$ cat src/rtl/fetch_ctrl.sv
`default_nettype none
// ============================================================================
// Module      : fetch_ctrl
// Description : Instruction-fetch control stage of the 3-stage RV32I pipeline.
//               Drives the PC register's next value / load enable, issues
//               instruction-memory requests at the current PC, and captures
//               returned instructions into the IF/ID register. At most one
//               memory request is outstanding. Decode stalls park a returned
//               instruction in a one-entry hold buffer; redirects flush.
//
// Ports       : clk, reset          clock, synchronous active-high reset
//               pc                  current PC from the PC register
//               pc_next, pc_en      next PC value and PC load enable
//               imem_req_valid/_ready, imem_addr   request channel
//               imem_rsp_valid, imem_rsp_data      response channel
//               stall               decode cannot accept IF/ID this cycle
//               redirect_valid/_pc  taken branch/jump pulse and target
//               if_valid, if_pc, if_instr          IF/ID register
//               perf_fetched, perf_bubbles         (FETCH_PERF_CNT_EN only)
//
// Options     : `define FETCH_PERF_CNT_EN adds the two 32-bit counters
//               perf_fetched (instructions written into IF/ID) and
//               perf_bubbles (cycles IF/ID written with if_valid=0).
//
// Revision    : 1.0  initial release
// ============================================================================
module fetch_ctrl #(
   parameter int WIDTH       = 32,
   parameter int INSTR_WIDTH = 32
) (
   input  logic                   clk,
   input  logic                   reset,
   input  logic [WIDTH-1:0]       pc,
   output logic [WIDTH-1:0]       pc_next,
   output logic                   pc_en,
   output logic                   imem_req_valid,
   input  logic                   imem_req_ready,
   output logic [WIDTH-1:0]       imem_addr,
   input  logic                   imem_rsp_valid,
   input  logic [INSTR_WIDTH-1:0] imem_rsp_data,
   input  logic                   stall,
   input  logic                   redirect_valid,
   input  logic [WIDTH-1:0]       redirect_pc,
   output logic                   if_valid,
   output logic [WIDTH-1:0]       if_pc,
   output logic [INSTR_WIDTH-1:0] if_instr
`ifdef FETCH_PERF_CNT_EN
   ,
   output logic [31:0]            perf_fetched,
   output logic [31:0]            perf_bubbles
`endif
);

   localparam logic [WIDTH-1:0] c_pc_step = WIDTH'(4);

   typedef enum logic [1:0] {
      S_REQ  = 2'd0,   // free to issue a request at pc
      S_WAIT = 2'd1,   // request outstanding, response wanted
      S_HOLD = 2'd2,   // response parked in hold buffer behind a stall
      S_DROP = 2'd3    // request outstanding, response to be discarded
   } state_t;

   state_t                 r_state;
   logic [WIDTH-1:0]       r_req_pc;
   logic [INSTR_WIDTH-1:0] r_hold_instr;

   logic w_req_valid;
   logic w_accept;
   logic w_deliver;
   logic w_bubble;
   logic w_unused;

   // A redirect suppresses the request in the same cycle so the old-path
   // address never reaches memory.
   assign w_req_valid = !reset && (r_state == S_REQ) && !redirect_valid;
   assign w_accept    = w_req_valid && imem_req_ready;

   // An instruction reaches IF/ID either straight from memory or from the
   // hold buffer; a redirect in the same cycle cancels either source.
   assign w_deliver = !redirect_valid && !stall &&
                      (((r_state == S_WAIT) && imem_rsp_valid) || (r_state == S_HOLD));

   // IF/ID is rewritten with if_valid=0 on a flush, or whenever decode is
   // free and nothing arrives.
   assign w_bubble = redirect_valid || (!stall && !w_deliver);

   assign imem_req_valid = w_req_valid;
   assign imem_addr      = pc;
   assign pc_en          = !reset && (redirect_valid || w_accept);
   assign pc_next        = redirect_valid ? {redirect_pc[WIDTH-1:2], 2'b00}
                                          : pc + c_pc_step;

   // Target offset bits are forced to word alignment and otherwise unused.
   assign w_unused = &{1'b0, redirect_pc[1:0]};

   always_ff @(posedge clk) begin
      if (reset) begin
         r_state      <= S_REQ;
         r_req_pc     <= '0;
         r_hold_instr <= '0;
         if_valid     <= 1'b0;
         if_pc        <= '0;
         if_instr     <= '0;
      end else begin
         // IF/ID register
         if (w_deliver) begin
            if_valid <= 1'b1;
            if_pc    <= r_req_pc;
            if_instr <= (r_state == S_HOLD) ? r_hold_instr : imem_rsp_data;
         end else if (w_bubble) begin
            if_valid <= 1'b0;
         end

         // Fetch sequencing
         case (r_state)
            S_REQ: begin
               if (w_accept) begin
                  r_req_pc <= pc;
                  r_state  <= S_WAIT;
               end
            end
            S_WAIT: begin
               if (imem_rsp_valid) begin
                  if (redirect_valid) begin
                     r_state <= S_REQ;
                  end else if (stall) begin
                     r_hold_instr <= imem_rsp_data;
                     r_state      <= S_HOLD;
                  end else begin
                     r_state <= S_REQ;
                  end
               end else if (redirect_valid) begin
                  r_state <= S_DROP;
               end
            end
            S_HOLD: begin
               if (redirect_valid || !stall) begin
                  r_state <= S_REQ;
               end
            end
            S_DROP: begin
               // A redirect here keeps us in DROP unless the stale response
               // is consumed in this very cycle, which would otherwise leave
               // nothing to wait for.
               if (imem_rsp_valid) begin
                  r_state <= S_REQ;
               end
            end
            default: r_state <= S_REQ;
         endcase
      end
   end

`ifdef FETCH_PERF_CNT_EN
   always_ff @(posedge clk) begin
      if (reset) begin
         perf_fetched <= '0;
         perf_bubbles <= '0;
      end else begin
         if (w_deliver) begin
            perf_fetched <= perf_fetched + 32'd1;
         end
         if (w_bubble) begin
            perf_bubbles <= perf_bubbles + 32'd1;
         end
      end
   end
`endif

endmodule
`default_nettype wire

$ cat config.mk
export PLATFORM = ihp-sg13g2
export DESIGN_NAME = fetch_ctrl
export DESIGN_NICKNAME = d
export VERILOG_FILES = /design/src/rtl/fetch_ctrl.sv
export SDC_FILE = /design/constraint.sdc
export NUM_CORES = 1
export LEC_CHECK = 0
export BUFFER_PORTS_ARGS = -buffer_cell sg13g2_buf_4
export CAP_MARGIN = 20
export CORE_ASPECT_RATIO = 0.75
export CORE_MARGIN = 20
export CORE_UTILIZATION = 53
export CTS_CLUSTER_SIZE = 4
export DETAILED_ROUTE_END_ITERATION = 8
export HOLD_SLACK_MARGIN = 0.1
export PLACE_DENSITY = 0.83
export SYNTH_ARGS = -nofsm -noshare
export SYNTH_HDL_FRONTEND = slang
export SYNTH_SLANG_ARGS = --single-unit
$ cat constraint.sdc
create_clock -name clk -period 1.82 [get_ports clk]
set_input_delay 0.182 -clock clk [delete_from_list [all_inputs] [get_ports clk]]
set_output_delay 0.182 -clock clk [all_outputs]
set_load 0.01 [all_outputs]
# After elaboration in Yosys (flattened, before gate mapping)
# Cells that the tools add are included.
# classes
add_sub_neg	1
multipliers	0
div_mod_pow	0
order_cmp	0
n_eq_ne	7
n_shift	0
n_mux	12
bitwise	1
n_reduce_logical	21
# ops
cell	count
32-bit two-way mux	2
32-bit by 3-bit adder with 32-bit output (second input constant)	1
2-bit two-way mux	7
1-bit logical AND	8
2-bit case mux with 4 select lines	1
4-bit AND reduction	2
2-bit equality test (second input constant)	2
1-bit zero test	4
1-bit logical OR	4
2-bit inequality test (second input constant)	2
3-bit inequality test (second input constant)	1
2-bit by 1-bit equality test with 1-bit output (second input constant)	1
2-bit zero test	1
1-bit two-way mux	2
2-bit by 1-bit inequality test with 1-bit output (second input constant)	1
2-bit AND reduction	1
2-bit nonzero test	1
1-bit NOT	1
# totals
ff_bits	131
latch_bits	0
ramBits	0
mem_bits_ro	0
in_bits	102
output_inout_bits	131
wordCells	48
memories	0

# Longest topological paths before layout
# Gate-level depths: netlist of the first run.
# depth
ltp_word	9
depth_mapped	10
ltp_nobuf	5

# Worst setup path after synthesis of the first run
# OpenSTA, ideal clock, no wires.
# synth_path
path_type	input-to-output
from	in pc[2]
to	out pc_next[25]
t_arrival_ps	1138
required_time_ps	1638
path_slack_ps	500
path_stages	7
n_path_buf	2
path_cell_list	buf_8 -> nand4_1 -> buf_4 -> nor4_2 -> nand4_1 -> xor2_1 -> o21ai_1
# synth_via
elab_chain_cells	2
# synth_lines
item	line_no	source
start, declared	33	input logic [WIDTH-1:0] pc,
32-bit by 3-bit adder with 32-bit output	91	: pc + c_pc_step;
32-bit two-way mux	90	assign pc_next = redirect_valid ? {redirect_pc[WIDTH-1:2], 2'b00}
end, declared	34	output logic [WIDTH-1:0] pc_next,
# No other way between the ends.

# Worst setup path in the final report of the first run
# layout_path
from	in pc[6]
to	out pc_next[29]
# Same word-level chain as after synthesis.

==> flow_summary.json, run 1 <==
{
  "clockRootBuffer": "buf_8",
  "drt_iter0_markers": 379,
  "clkLatencyLatePin_ps": 370,
  "failed_checks": "max-fanout violations",
  "finalHoldViolCount": 0,
  "crit_required_ps": 1640,
  "syn-cell-area_sq_um": 12400,
  "slew_violations": 0,
  "use_metal3": 0.162,
  "ant_nets": 0,
  "diodes": 0,
  "gp_congestion": 0.588,
  "grt.total_usage": 0.121,
  "row_count": 34,
  "vias_per_cell": 5.43,
  "cts_buffers": 49,
  "cts_tree": "done",
  "setup_viol": 0,
  "grt_busiest_layer": "Metal2",
  "cp.arrival_ps": 1560,
  "grt_pass1_vias": 7075,
  "synth_commonest_cells": "233 x nand2_1, 131 x dfrbpq_1, 99 x a21oi_1",
  "synth_top_area_cell": "dfrbpq_1",
  "syn_area_per_cell_sq_um": 15.3,
  "fin_nets": 1382,
  "vias": 6954,
  "clock_sinks": 131,
  "antenna_found_initial": 0,
  "synthTopCellsByArea": "dfrbpq_1 52%, nand2_1 14%, a21oi_1 7.2%",
  "swShare": 0.170,
  "synth_cell_type_count": 28,
  "area_growth_syn_to_layout_pct": 55.3,
  "timing.fmax_ghz": 0.576,
  "rsz0062_at_grt": "yes",
  "p_clk_frac": 0.435,
  "critPathMaxFanout": 8,
  "dieArea_sq_um": 37300,
  "clk_path_buf_depth": 3,
  "synth_top_area_frac": 0.518,
  "synthCells": 809,
  "seq_power_share": 0.474,
  "power_density_nw_per_um2": 438,
  "leakagePower_uw": 0.395,
  "worst-slew-pin-transition_ps": 314,
  "ys_seq_elements": 131,
  "combinationalPowerShare": 0.090,
  "period_share": 0.954,
  "finClkSkew_ps": 9.90,
  "wl_per_cell_um": 26.2,
  "status": "complete, but fails checks",
  "yosysSeqAreaShare": 0.518,
  "taps": 0,
  "start_kind": "input pin",
  "firstDrtPassIters": 4,
  "dp_hpwl_mm": 23.6,
  "metal2_usage": 0.347,
  "fin_tns_setup_ps": 0,
  "drv_cap": 0,
  "intPower_uw": 7000,
  "crit_path_end_kind": "output port",
  "die_y_um": 172,
  "synth_most_common_cell": "nand2_1",
  "grt_pass1_wl_mm": 51.7,
  "hold_class": "in2reg",
  "critPathKind": "in2out",
  "n_fill_cell": 817,
  "fanout_violations": 1,
  "h-tree-depth": 5,
  "maxSlewHeadroom": 0.875,
  "port_buffers": 230,
  "placed_cell_area_sq_um": 16600,
  "metal4_usage": 0.00160,
  "clkTransAtPathRegs_ps": 30,
  "ys_warn_count": 1,
  "core_area_sq_um": 22600,
  "dp_slack_ps": 121,
  "ios": 233,
  "area.sequential_sq_um": 6420,
  "drive_above_1_share": 0.229,
  "grt_max_degree": 17,
  "multi_input_area_sq_um": 5210,
  "drcViolationCount": 0,
  "die_w_um": 217,
  "peakVddDrop_v": 0.0173,
  "start_util": 0.547,
  "finalWirelength_mm": 33.6,
  "final_area_sq_um": 19200,
  "p_switching_uw": 1440,
  "overflow": 0,
  "fin_crit_ps": 1740,
  "ys.flop_type": "dfrbpq_1",
  "fin_ws_ps": 83.0
}
==> path summary, 6_finish.rpt <==
path / slack [ps] / endpoint / depth (start not counted) / startpoint
setup / recovery: 80 / pc_next[29] / 9 / pc[6]
hold / removal: 130 / r_req_pc[13] / 3 / reset
setup reg to reg: 250 / if_instr[10] / 7 / r_state[0]
hold reg to reg: 290 / if_pc[12] / 2 / r_req_pc[12]
==> stage by stage <==
step,instances,total power [uW],hold WS (ps),util
after floorplan,939,4330,273,-
after global placement,1158,4670,277,0.732
after detailed placement,1158,4680,284,0.732
after CTS,1276,8420,130,0.847
after global routing,1281,8650,125,0.850
final,1281,8440,131,0.850
==> layer usage <==
layer	vias up	wire length, um	share of wire
Metal1	3544	-	-
Metal2	3221	19800	0.59
Metal3	189	12700	0.38
Metal4	0	1150	0.034
Metal5	-	0	0
==> registers in the layout, indices dropped and copies added, names as in the netlist <==
register and flops:
if_valid 1, if_pc 32, r_state 2, r_req_pc 32, r_hold_instr 32, if_instr 32
==> power by group through the flow <==
stage	registers, uW	logic (uW)	clock network [uW]
2_1_floorplan	4030	300	0
3_3_place_gp	4030	639	0
3_5_place_dp	4030	647	0
4_1_cts	4000	743	3680
5_1_grt	4000	825	3820
6_report	4000	763	3670
==> cells by family (layout without fill, tap and decap cells) <==
family	Yosys count	in the layout	share of synthesized area
AND/OR/NAND/NOR	385	385	0.242
flip-flops	131	131	0.518
AO/OA/AOI/OAI	130	130	0.0956
buffers and inverters	101	443	0.0627
multiplexers	32	32	0.0469
XOR/XNOR	29	29	0.0340
other	1	131	0.000586
==> placed cells by master, fill, tap and decap left out, types with 10 or more instances in the layout <==
cell type      Yosys  layout
o21ai_1           30      30
nor3_1            36      35
dfrbpq_1         131     131
a21oi_1           99      99
buf_4              1     230
nand2_1          233     232
buf_8              1      36
buf_16             0      16
buf_1             78      81
nand3_1           10      10
mux2_1            32      32
xor2_1            21      21
dlygate4sd3_1      0      65
nand4_1           12      12
tiehi              1     131
nor2_1            70      69
==> area by class of cell <==
type | instances | area share
tie cells | 131 | 0.0494
flip-flops and latches | 131 | 0.333
repair buffers | 386 | 0.266
multi-input cells | 576 | 0.270
clock inverters | 3 | 0.000848
inverters | 5 | 0.00141
clock buffers | 49 | 0.0781
==> what timing repair did <==
action                                 4_1_cts  5_1_grt
setup buffers                                0        5
endpoints found under the hold margin       71        0
setup endpoints to repair                    0       16
hold buffers                                66        0
resized for setup                            0       10
==> critical path, cell delays in order <==
cell           delay (ps)
dlygate4sd3_1         350
buf_4                 110
nand2_2                90
nor4_2                170
buf_4                 170
nand4_1               120
xor2_1                130
o21ai_1               120
buf_4                 130
(Power assumes the default switching activity.)
==> run 2, diff against run 1 <==
Settings changed: SETUP_SLACK_MARGIN from default to 0.5.
==> run 2 against run 1 <==
Net effect: die area stayed put; routed wire length rose by 7.0%; sequential power about the same; fmax up 13%; largest power group unchanged; the run still ends with max-fanout violations unresolved; non-clock buffer count is 23 higher; first-iteration DRC count increased by 6.1%; design area increased by 2.4%; flip-flop and latch count unchanged; largest cell class unchanged.
==> flow_summary.json, run 2 (same netlist as run 1, synthesis figures left out) <==
{
  "status": "complete, but fails checks",
  "failed_checks": "max-fanout violations",
  "taps": 0,
  "worst-slew-pin-transition_ps": 257,
  "maxSlewHeadroom": 0.898,
  "metal2_usage": 0.352,
  "fin_tns_setup_ps": 0,
  "leakagePower_uw": 0.389,
  "firstDrtPassIters": 5,
  "port_buffers": 230,
  "h-tree-depth": 5,
  "timing.fmax_ghz": 0.649,
  "area_growth_syn_to_layout_pct": 59.0,
  "drv_cap": 0,
  "cts_tree": "done",
  "critPathMaxFanout": 3,
  "fanout_violations": 1,
  "vias": 7354,
  "grt.total_usage": 0.124,
  "grt_pass1_wl_mm": 53.0,
  "final_util": 0.870,
  "final_common_cell": "buf_4",
  "critPathTopFamily": "buffers and inverters",
  "slew_violations": 0,
  "ios": 233,
  "slowest_stage": "nand4_1",
  "clk_path_buf_depth": 3,
  "start_util": 0.547,
  "finalWirelength_mm": 35.9,
  "worst-path-buf-inv": 6,
  "peakVddDrop_v": 0.00838,
  "use_metal3": 0.167,
  "ant_nets": 0,
  "clkTransAtPathRegs_ps": 30,
  "row_count": 34,
  "critical_path.most_common_cell": "buf_8",
  "core_area_sq_um": 22600,
  "critPathKind": "in2out",
  "cts_buffers": 49,
  "drt_iter0_markers": 402,
  "die_w_um": 217,
  "wl_per_cell_um": 27.6,
  "final_cell_mix": "228 x buf_4, 227 x nand2_1, 131 x tiehi",
  "antenna_found_initial": 0,
  "die_y_um": 172,
  "power_density_nw_per_um2": 431,
  "finalHoldViolCount": 0,
  "grt_busiest_layer": "Metal2",
  "crit_path_end_kind": "output port",
  "cp.arrival_ps": 1360,
  "fin_crit_ps": 1540,
  "worstPathCellList": "buf_16 > nand4_1 > buf_1 > buf_2 > buf_8 > buf_8 > nor3_2 > nor2b_2 > xnor2_1 > o21ai_1 > buf_4",
  "finClkSkew_ps": 9.25,
  "grt_pass1_vias": 7221,
  "grt_max_degree": 17,
  "dp_hpwl_mm": 23.6,
  "setup_viol": 0,
  "drcViolationCount": 0,
  "gp_congestion": 0.588,
  "diodes": 0,
  "period_share": 0.847,
  "clockRootBuffer": "buf_8",
  "overflow": 0,
  "clkLatencyLatePin_ps": 370,
  "dieArea_sq_um": 37300,
  "vias_per_cell": 5.64,
  "fin_nets": 1405,
  "rsz0062_at_grt": "yes",
  "metal4_usage": 0.00160,
  "drive_above_1_share": 0.267,
  "start_kind": "input pin",
  "critPathMaxStageDelay_ps": 160,
  "n_fill_cell": 720,
  "crit_required_ps": 1640,
  "clock_sinks": 131,
  "hold_class": "in2reg"
}
-- run 2: layer usage --
metal   wire [um]  part of all wire  up-vias
Metal1          -                 -     3591
Metal2      20600              0.57     3457
Metal3      13400              0.37      302
Metal4       1900             0.053        4
Metal5         25           0.00070        -
-- run 2: final timing paths --
| check | from | endpoint | slack [ps] | depth (start not counted) |
|---|---|---|---|---|
| worst max register to register | r_state[0] | if_instr[13] | 490 | 8 |
| worst min-delay path | reset | r_req_pc[13] | 140 | 3 |
| worst max-delay path | pc[5] | pc_next[17] | 280 | 11 |
| worst min register to register | r_req_pc[12] | if_pc[12] | 290 | 2 |
-- run 2: what timing repair did --
action	4_1_cts	5_1_grt
hold buffers	65	0
pin swaps	29	20
resized for setup	31	42
hold endpoints to repair	70	0
setup buffers	15	14
setup endpoints to repair	97	129
-- run 2: area by class of cell --
class / instances / area, sq um / share of cell area
multi-input combinational: 576 / 5290 / 0.268
timing repair buffer: 409 / 5500 / 0.279
clock inverter: 3 / 16.3 / 0.000829
sequential: 131 / 6420 / 0.326
tie: 131 / 951 / 0.0482
clock buffer: 49 / 1500 / 0.0763
inverter: 5 / 27.2 / 0.00138
-- run 2: per-stage QoR --
stage,cells,instance area (sq um),hold slack (ps),worst slack [ps],total power [uW]
final,1304,19700,142,278,8490
after CTS,1290,19400,133,359,8440
after global placement,1158,16600,277,161,4670
after floorplan,939,13300,273,500,4330
after global routing,1304,19700,121,184,8690
after detailed placement,1158,16600,284,121,4680
-- run 2: power by group --
| part | switching (uW) | total (uW) | internal (uW) |
|---|---|---|---|
| Clock | 1080 | 3680 | 2600 |
| Sequential | 23.6 | 4000 | 3980 |
| Combinational | 362 | 802 | 440 |
-- run 2: worst min-delay path, delay by kind of cell --
kind                   cells  cell delay (ps)
buffers and inverters      2              230
AOI/OAI and AO/OA          1               60
==> run 3, diff against run 2 <==
Settings changed: ABC_AREA from default to 1, CORE_UTILIZATION 53 to 47, PLACE_DENSITY 0.83 to 0.78.
Clock period 1.82 ns to 1.39 ns, I/O delays scaled along.
==> run 3 against run 2 <==
Net effect: the run now fails in 5_1_grt; synthesized cell count grew 2.6%; area after synthesis shrank 3.4%.
==> flow_summary.json, run 3 <==
{
  "placed_cell_area_sq_um": 16900,
  "status": "stopped before the end",
  "clock_sinks": 131,
  "ios": 233,
  "synth_commonest_cells": "166 x a21oi_1, 161 x o21ai_1, 146 x inv_1",
  "synth_cell_type_count": 17,
  "synthCells": 830,
  "synth_most_common_cell": "a21oi_1",
  "die_w_um": 224,
  "ys_seq_elements": 131,
  "ys_warn_count": 1,
  "cts_buffers": 49,
  "error": "[ERROR DPL-0038] Utilization greater than 100%, impossible to legalize",
  "lastStage": "5_1_grt",
  "ys.flop_type": "dfrbpq_1",
  "yosysSeqAreaShare": 0.536,
  "syn_area_per_cell_sq_um": 14.4,
  "grt_max_degree": 17,
  "synth_top_area_frac": 0.536,
  "synth_top_area_cell": "dfrbpq_1",
  "start_util": 0.492,
  "clockRootBuffer": "buf_8",
  "gp_congestion": 0.616,
  "endpoint_type": "primary output",
  "h-tree-depth": 5,
  "synthTopCellsByArea": "dfrbpq_1 54%, a21oi_1 13%, o21ai_1 12%",
  "clk_path_buf_depth": 3,
  "grt-worst-endpoint": "pc_next[30]",
  "row_count": 35,
  "dp_hpwl_mm": 23.3,
  "syn-cell-area_sq_um": 12000,
  "dp_slack_ps": -1100,
  "die_y_um": 178,
  "port_buffers": 230
}
==> run 3: cell count changes after synthesis, sizes merged, moves of 5 or more <==
cell	before	now
nand2	233	45
inv	5	147
o21ai	30	161
a21oi	99	166
mux2	32	0
nor3	37	6
nor2	70	46
nand3	10	32
xor2	21	0
buf	96	87
xnor2	8	0
nand4	12	5
and2	5	0
nor2b	6	1
==> run 3: metrics by stage <==
| stage | setup TNS, ps | std cells | utilization |
|---|---|---|---|
| 4_1_cts | -16990 | 1478 | 0.936 |
| 3_5_place_dp | -10960 | 1250 | 0.696 |
| 3_3_place_gp | -10000 | 1250 | 0.696 |
| 2_1_floorplan | -5880 | 960 | - |
==> run 3: cell families after synthesis <==
family,after synthesis,share of synthesized area
simple gates,137,0.0955
other cells,1,0.000606
buf+inv,234,0.120
flops,131,0.536
compound gates,327,0.248
==> run 3: what timing repair did <==
action,CTS
setup buffers,111
gates resized for setup,252
pin swaps,41
setup endpoints to repair,161
hold endpoints to repair,95
hold buffers,64
==> run 4, diff against run 3 <==
Settings changed: CORE_ASPECT_RATIO 0.75 to default, CORE_UTILIZATION 47 to 38, CTS_CLUSTER_SIZE 4 to default, HOLD_SLACK_MARGIN 0.1 to default, PLACE_DENSITY 0.78 to default, PLACE_DENSITY_LB_ADDON from default to 0.15, SETUP_SLACK_MARGIN 0.5 to default.
Clock period 1.39 ns to 1.81 ns, I/O delays scaled along.
==> run 4 against run 3 <==
Net effect: the flow now finishes, with violations (max-fanout violations, negative setup slack); synthesized cell count did not move; area after synthesis did not move.
==> flow_summary.json, run 4 <==
{
  "synthTopCellsByArea": "dfrbpq_1 54%, a21oi_1 13%, o21ai_1 12%",
  "area_growth_syn_to_layout_pct": 55.5,
  "ios": 233,
  "synth_commonest_cells": "166 x a21oi_1, 161 x o21ai_1, 146 x inv_1",
  "grt_pass1_vias": 6870,
  "drcViolationCount": 0,
  "clkLatencyLatePin_ps": 370,
  "fanout_violations": 1,
  "worst-slew-pin-transition_ps": 270,
  "synth_most_common_cell": "a21oi_1",
  "drive_above_1_share": 0.248,
  "peakVddDrop_v": 0.00386,
  "clk_path_buf_depth": 3,
  "holdPathEnd": "r_req_pc[0]",
  "h-tree-depth": 5,
  "cts_buffers": 49,
  "cts_tree": "done",
  "synthCells": 830,
  "drv_cap": 0,
  "ys_seq_elements": 131,
  "port_buffers": 230,
  "r2r-start": "r_state[1]",
  "crit_required_ps": 1630,
  "vias_per_cell": 5.00,
  "wl_per_cell_um": 21.8,
  "vias": 6585,
  "firstDrtPassIters": 4,
  "dp_hpwl_mm": 22.4,
  "reg2reg_depth": 10,
  "row_count": 46,
  "timing.rr.end": "if_pc[11]",
  "clkTransAtPathRegs_ps": 20,
  "status": "complete, but fails checks",
  "setup_viol": 13,
  "core_area_sq_um": 30800,
  "grt_max_degree": 17,
  "leakagePower_uw": 0.900,
  "taps": 0,
  "crit_path_end_kind": "output port",
  "final_cell_mix": "226 x buf_4, 166 x a21oi_1, 161 x o21ai_1",
  "period_share": 1.35,
  "syn_area_per_cell_sq_um": 14.4,
  "ys_warn_count": 1,
  "die_y_um": 218,
  "final_common_cell": "buf_4",
  "synth_top_area_cell": "dfrbpq_1",
  "final_util": 0.605,
  "dieArea_sq_um": 47300,
  "fin_cells": 1316,
  "start_util": 0.389,
  "grt_pass1_wl_mm": 45.0,
  "timing.fmax_ghz": 0.409,
  "fin_nets": 1417,
  "failed_checks": "max-fanout violations, negative setup slack",
  "finalWirelength_mm": 28.7,
  "hold_class": "in2reg",
  "ys.flop_type": "dfrbpq_1",
  "fin_crit_ps": 2440,
  "worstHoldPathCells": 3,
  "dpl.cell_count": 1233,
  "ant_nets": 0,
  "critPathMaxFanout": 3,
  "grt.total_usage": 0.0823,
  "finClkSkew_ps": 4.86,
  "start_kind": "input pin",
  "syn-cell-area_sq_um": 12000,
  "hold_start": "pc[0]",
  "clock_sinks": 131,
  "synth_cell_type_count": 17,
  "power_density_nw_per_um2": 517,
  "maxSlewHeadroom": 0.892,
  "cp.arrival_ps": 2260,
  "yosysSeqAreaShare": 0.536,
  "slew_violations": 0,
  "gp_congestion": 0.608,
  "diodes": 0,
  "clockRootBuffer": "buf_8",
  "rsz0062_at_grt": "yes",
  "antenna_found_initial": 0,
  "critPathKind": "in2out",
  "die_w_um": 218,
  "synth_top_area_frac": 0.536,
  "dp_slack_ps": -635,
  "drt_iter0_markers": 240,
  "timing.reg2reg.setup_slack_ps": 210,
  "finalHoldViolCount": 0,
  "fin_ws_ps": -634,
  "overflow": 0
}
[run 4: cell counts after synthesis]
No cell type changed its count.
[run 4: metrics by stage]
stage / power, uW / setup TNS (ps) / area [sq um] / hold WS, ps
3_5_place_dp: 5950 / -5030 / 16600 / 280
6_report: 9620 / -5290 / 18600 / 16.7
5_1_grt: 10000 / -8720 / 18600 / 0.544
4_1_cts: 9670 / -7150 / 18600 / 0.997
2_1_floorplan: 5210 / -2300 / 12900 / 234
3_3_place_gp: 5930 / -4950 / 16600 / 278
[run 4: layer usage]
metal / GRT usage / part of all wire / wire [um] / vias to the layer above
Metal5: 0 / 0 / 0 / -
Metal1: - / - / - / 3645
Metal4: 0.00779 / 0.029 / 834 / 0
Metal3: 0.138 / 0.47 / 13600 / 76
Metal2: 0.189 / 0.50 / 14200 / 2864
[run 4: cell type report]
| cell class | count | area (sq um) |
|---|---|---|
| repair buffers | 391 | 4750 |
| clock inverters | 3 | 16.3 |
| inverters | 147 | 826 |
| clock buffers | 49 | 1500 |
| tie cells | 131 | 951 |
| fillers | 1656 | 12200 |
| multi-input cells | 464 | 4160 |
| flip-flops and latches | 131 | 6420 |
[run 4: power breakdown]
group	switching (uW)	internal [uW]
sequential	123	4400
clock	1050	2620
combinational	746	679
[run 4: worst max path at each step]
stage,cells after the start,endpoint,start,slack (ps)
finish,20,pc_next[30],pc[3],-630
floorplan,16,pc_next[30],pc[3],-460
detailed placement,21,pc_next[29],pc[5],-630
CTS,20,pc_next[30],pc[3],-600
global route,20,pc_next[30],pc[3],-940
global placement,21,pc_next[29],pc[5],-630
[run 4: timing repair]
action / CTS / global route
pin swaps: 6 / 4
gates resized for setup: 19 / 24
endpoints found under the setup margin: 13 / 30
setup buffers: 40 / 9
hold endpoints to repair: 9 / 0
cloned: 0 / 0
hold buffers: 8 / 0
[run 4: cell families after synthesis]
logic type,after synthesis,share of synthesized area
compound gates,327,0.248
buf+inv,234,0.120
flops,131,0.536
other cells,1,0.000606
simple gates,137,0.0955
[run 4: critical path, stage by stage]
cell	delay, ps
buf_16	50
nand2_2	50
nor3_2	90
nand4_1	110
buf_2	110
nor3_2	90
nand4_1	130
buf_2	110
nor3_2	90
nand4_1	180
nor3_2	130
nand4_1	190
nor3_2	120
nand3_1	130
nor3_2	150
inv_1	70
nand2_1	40
nand3_1	70
o21ai_1	60
buf_4	120
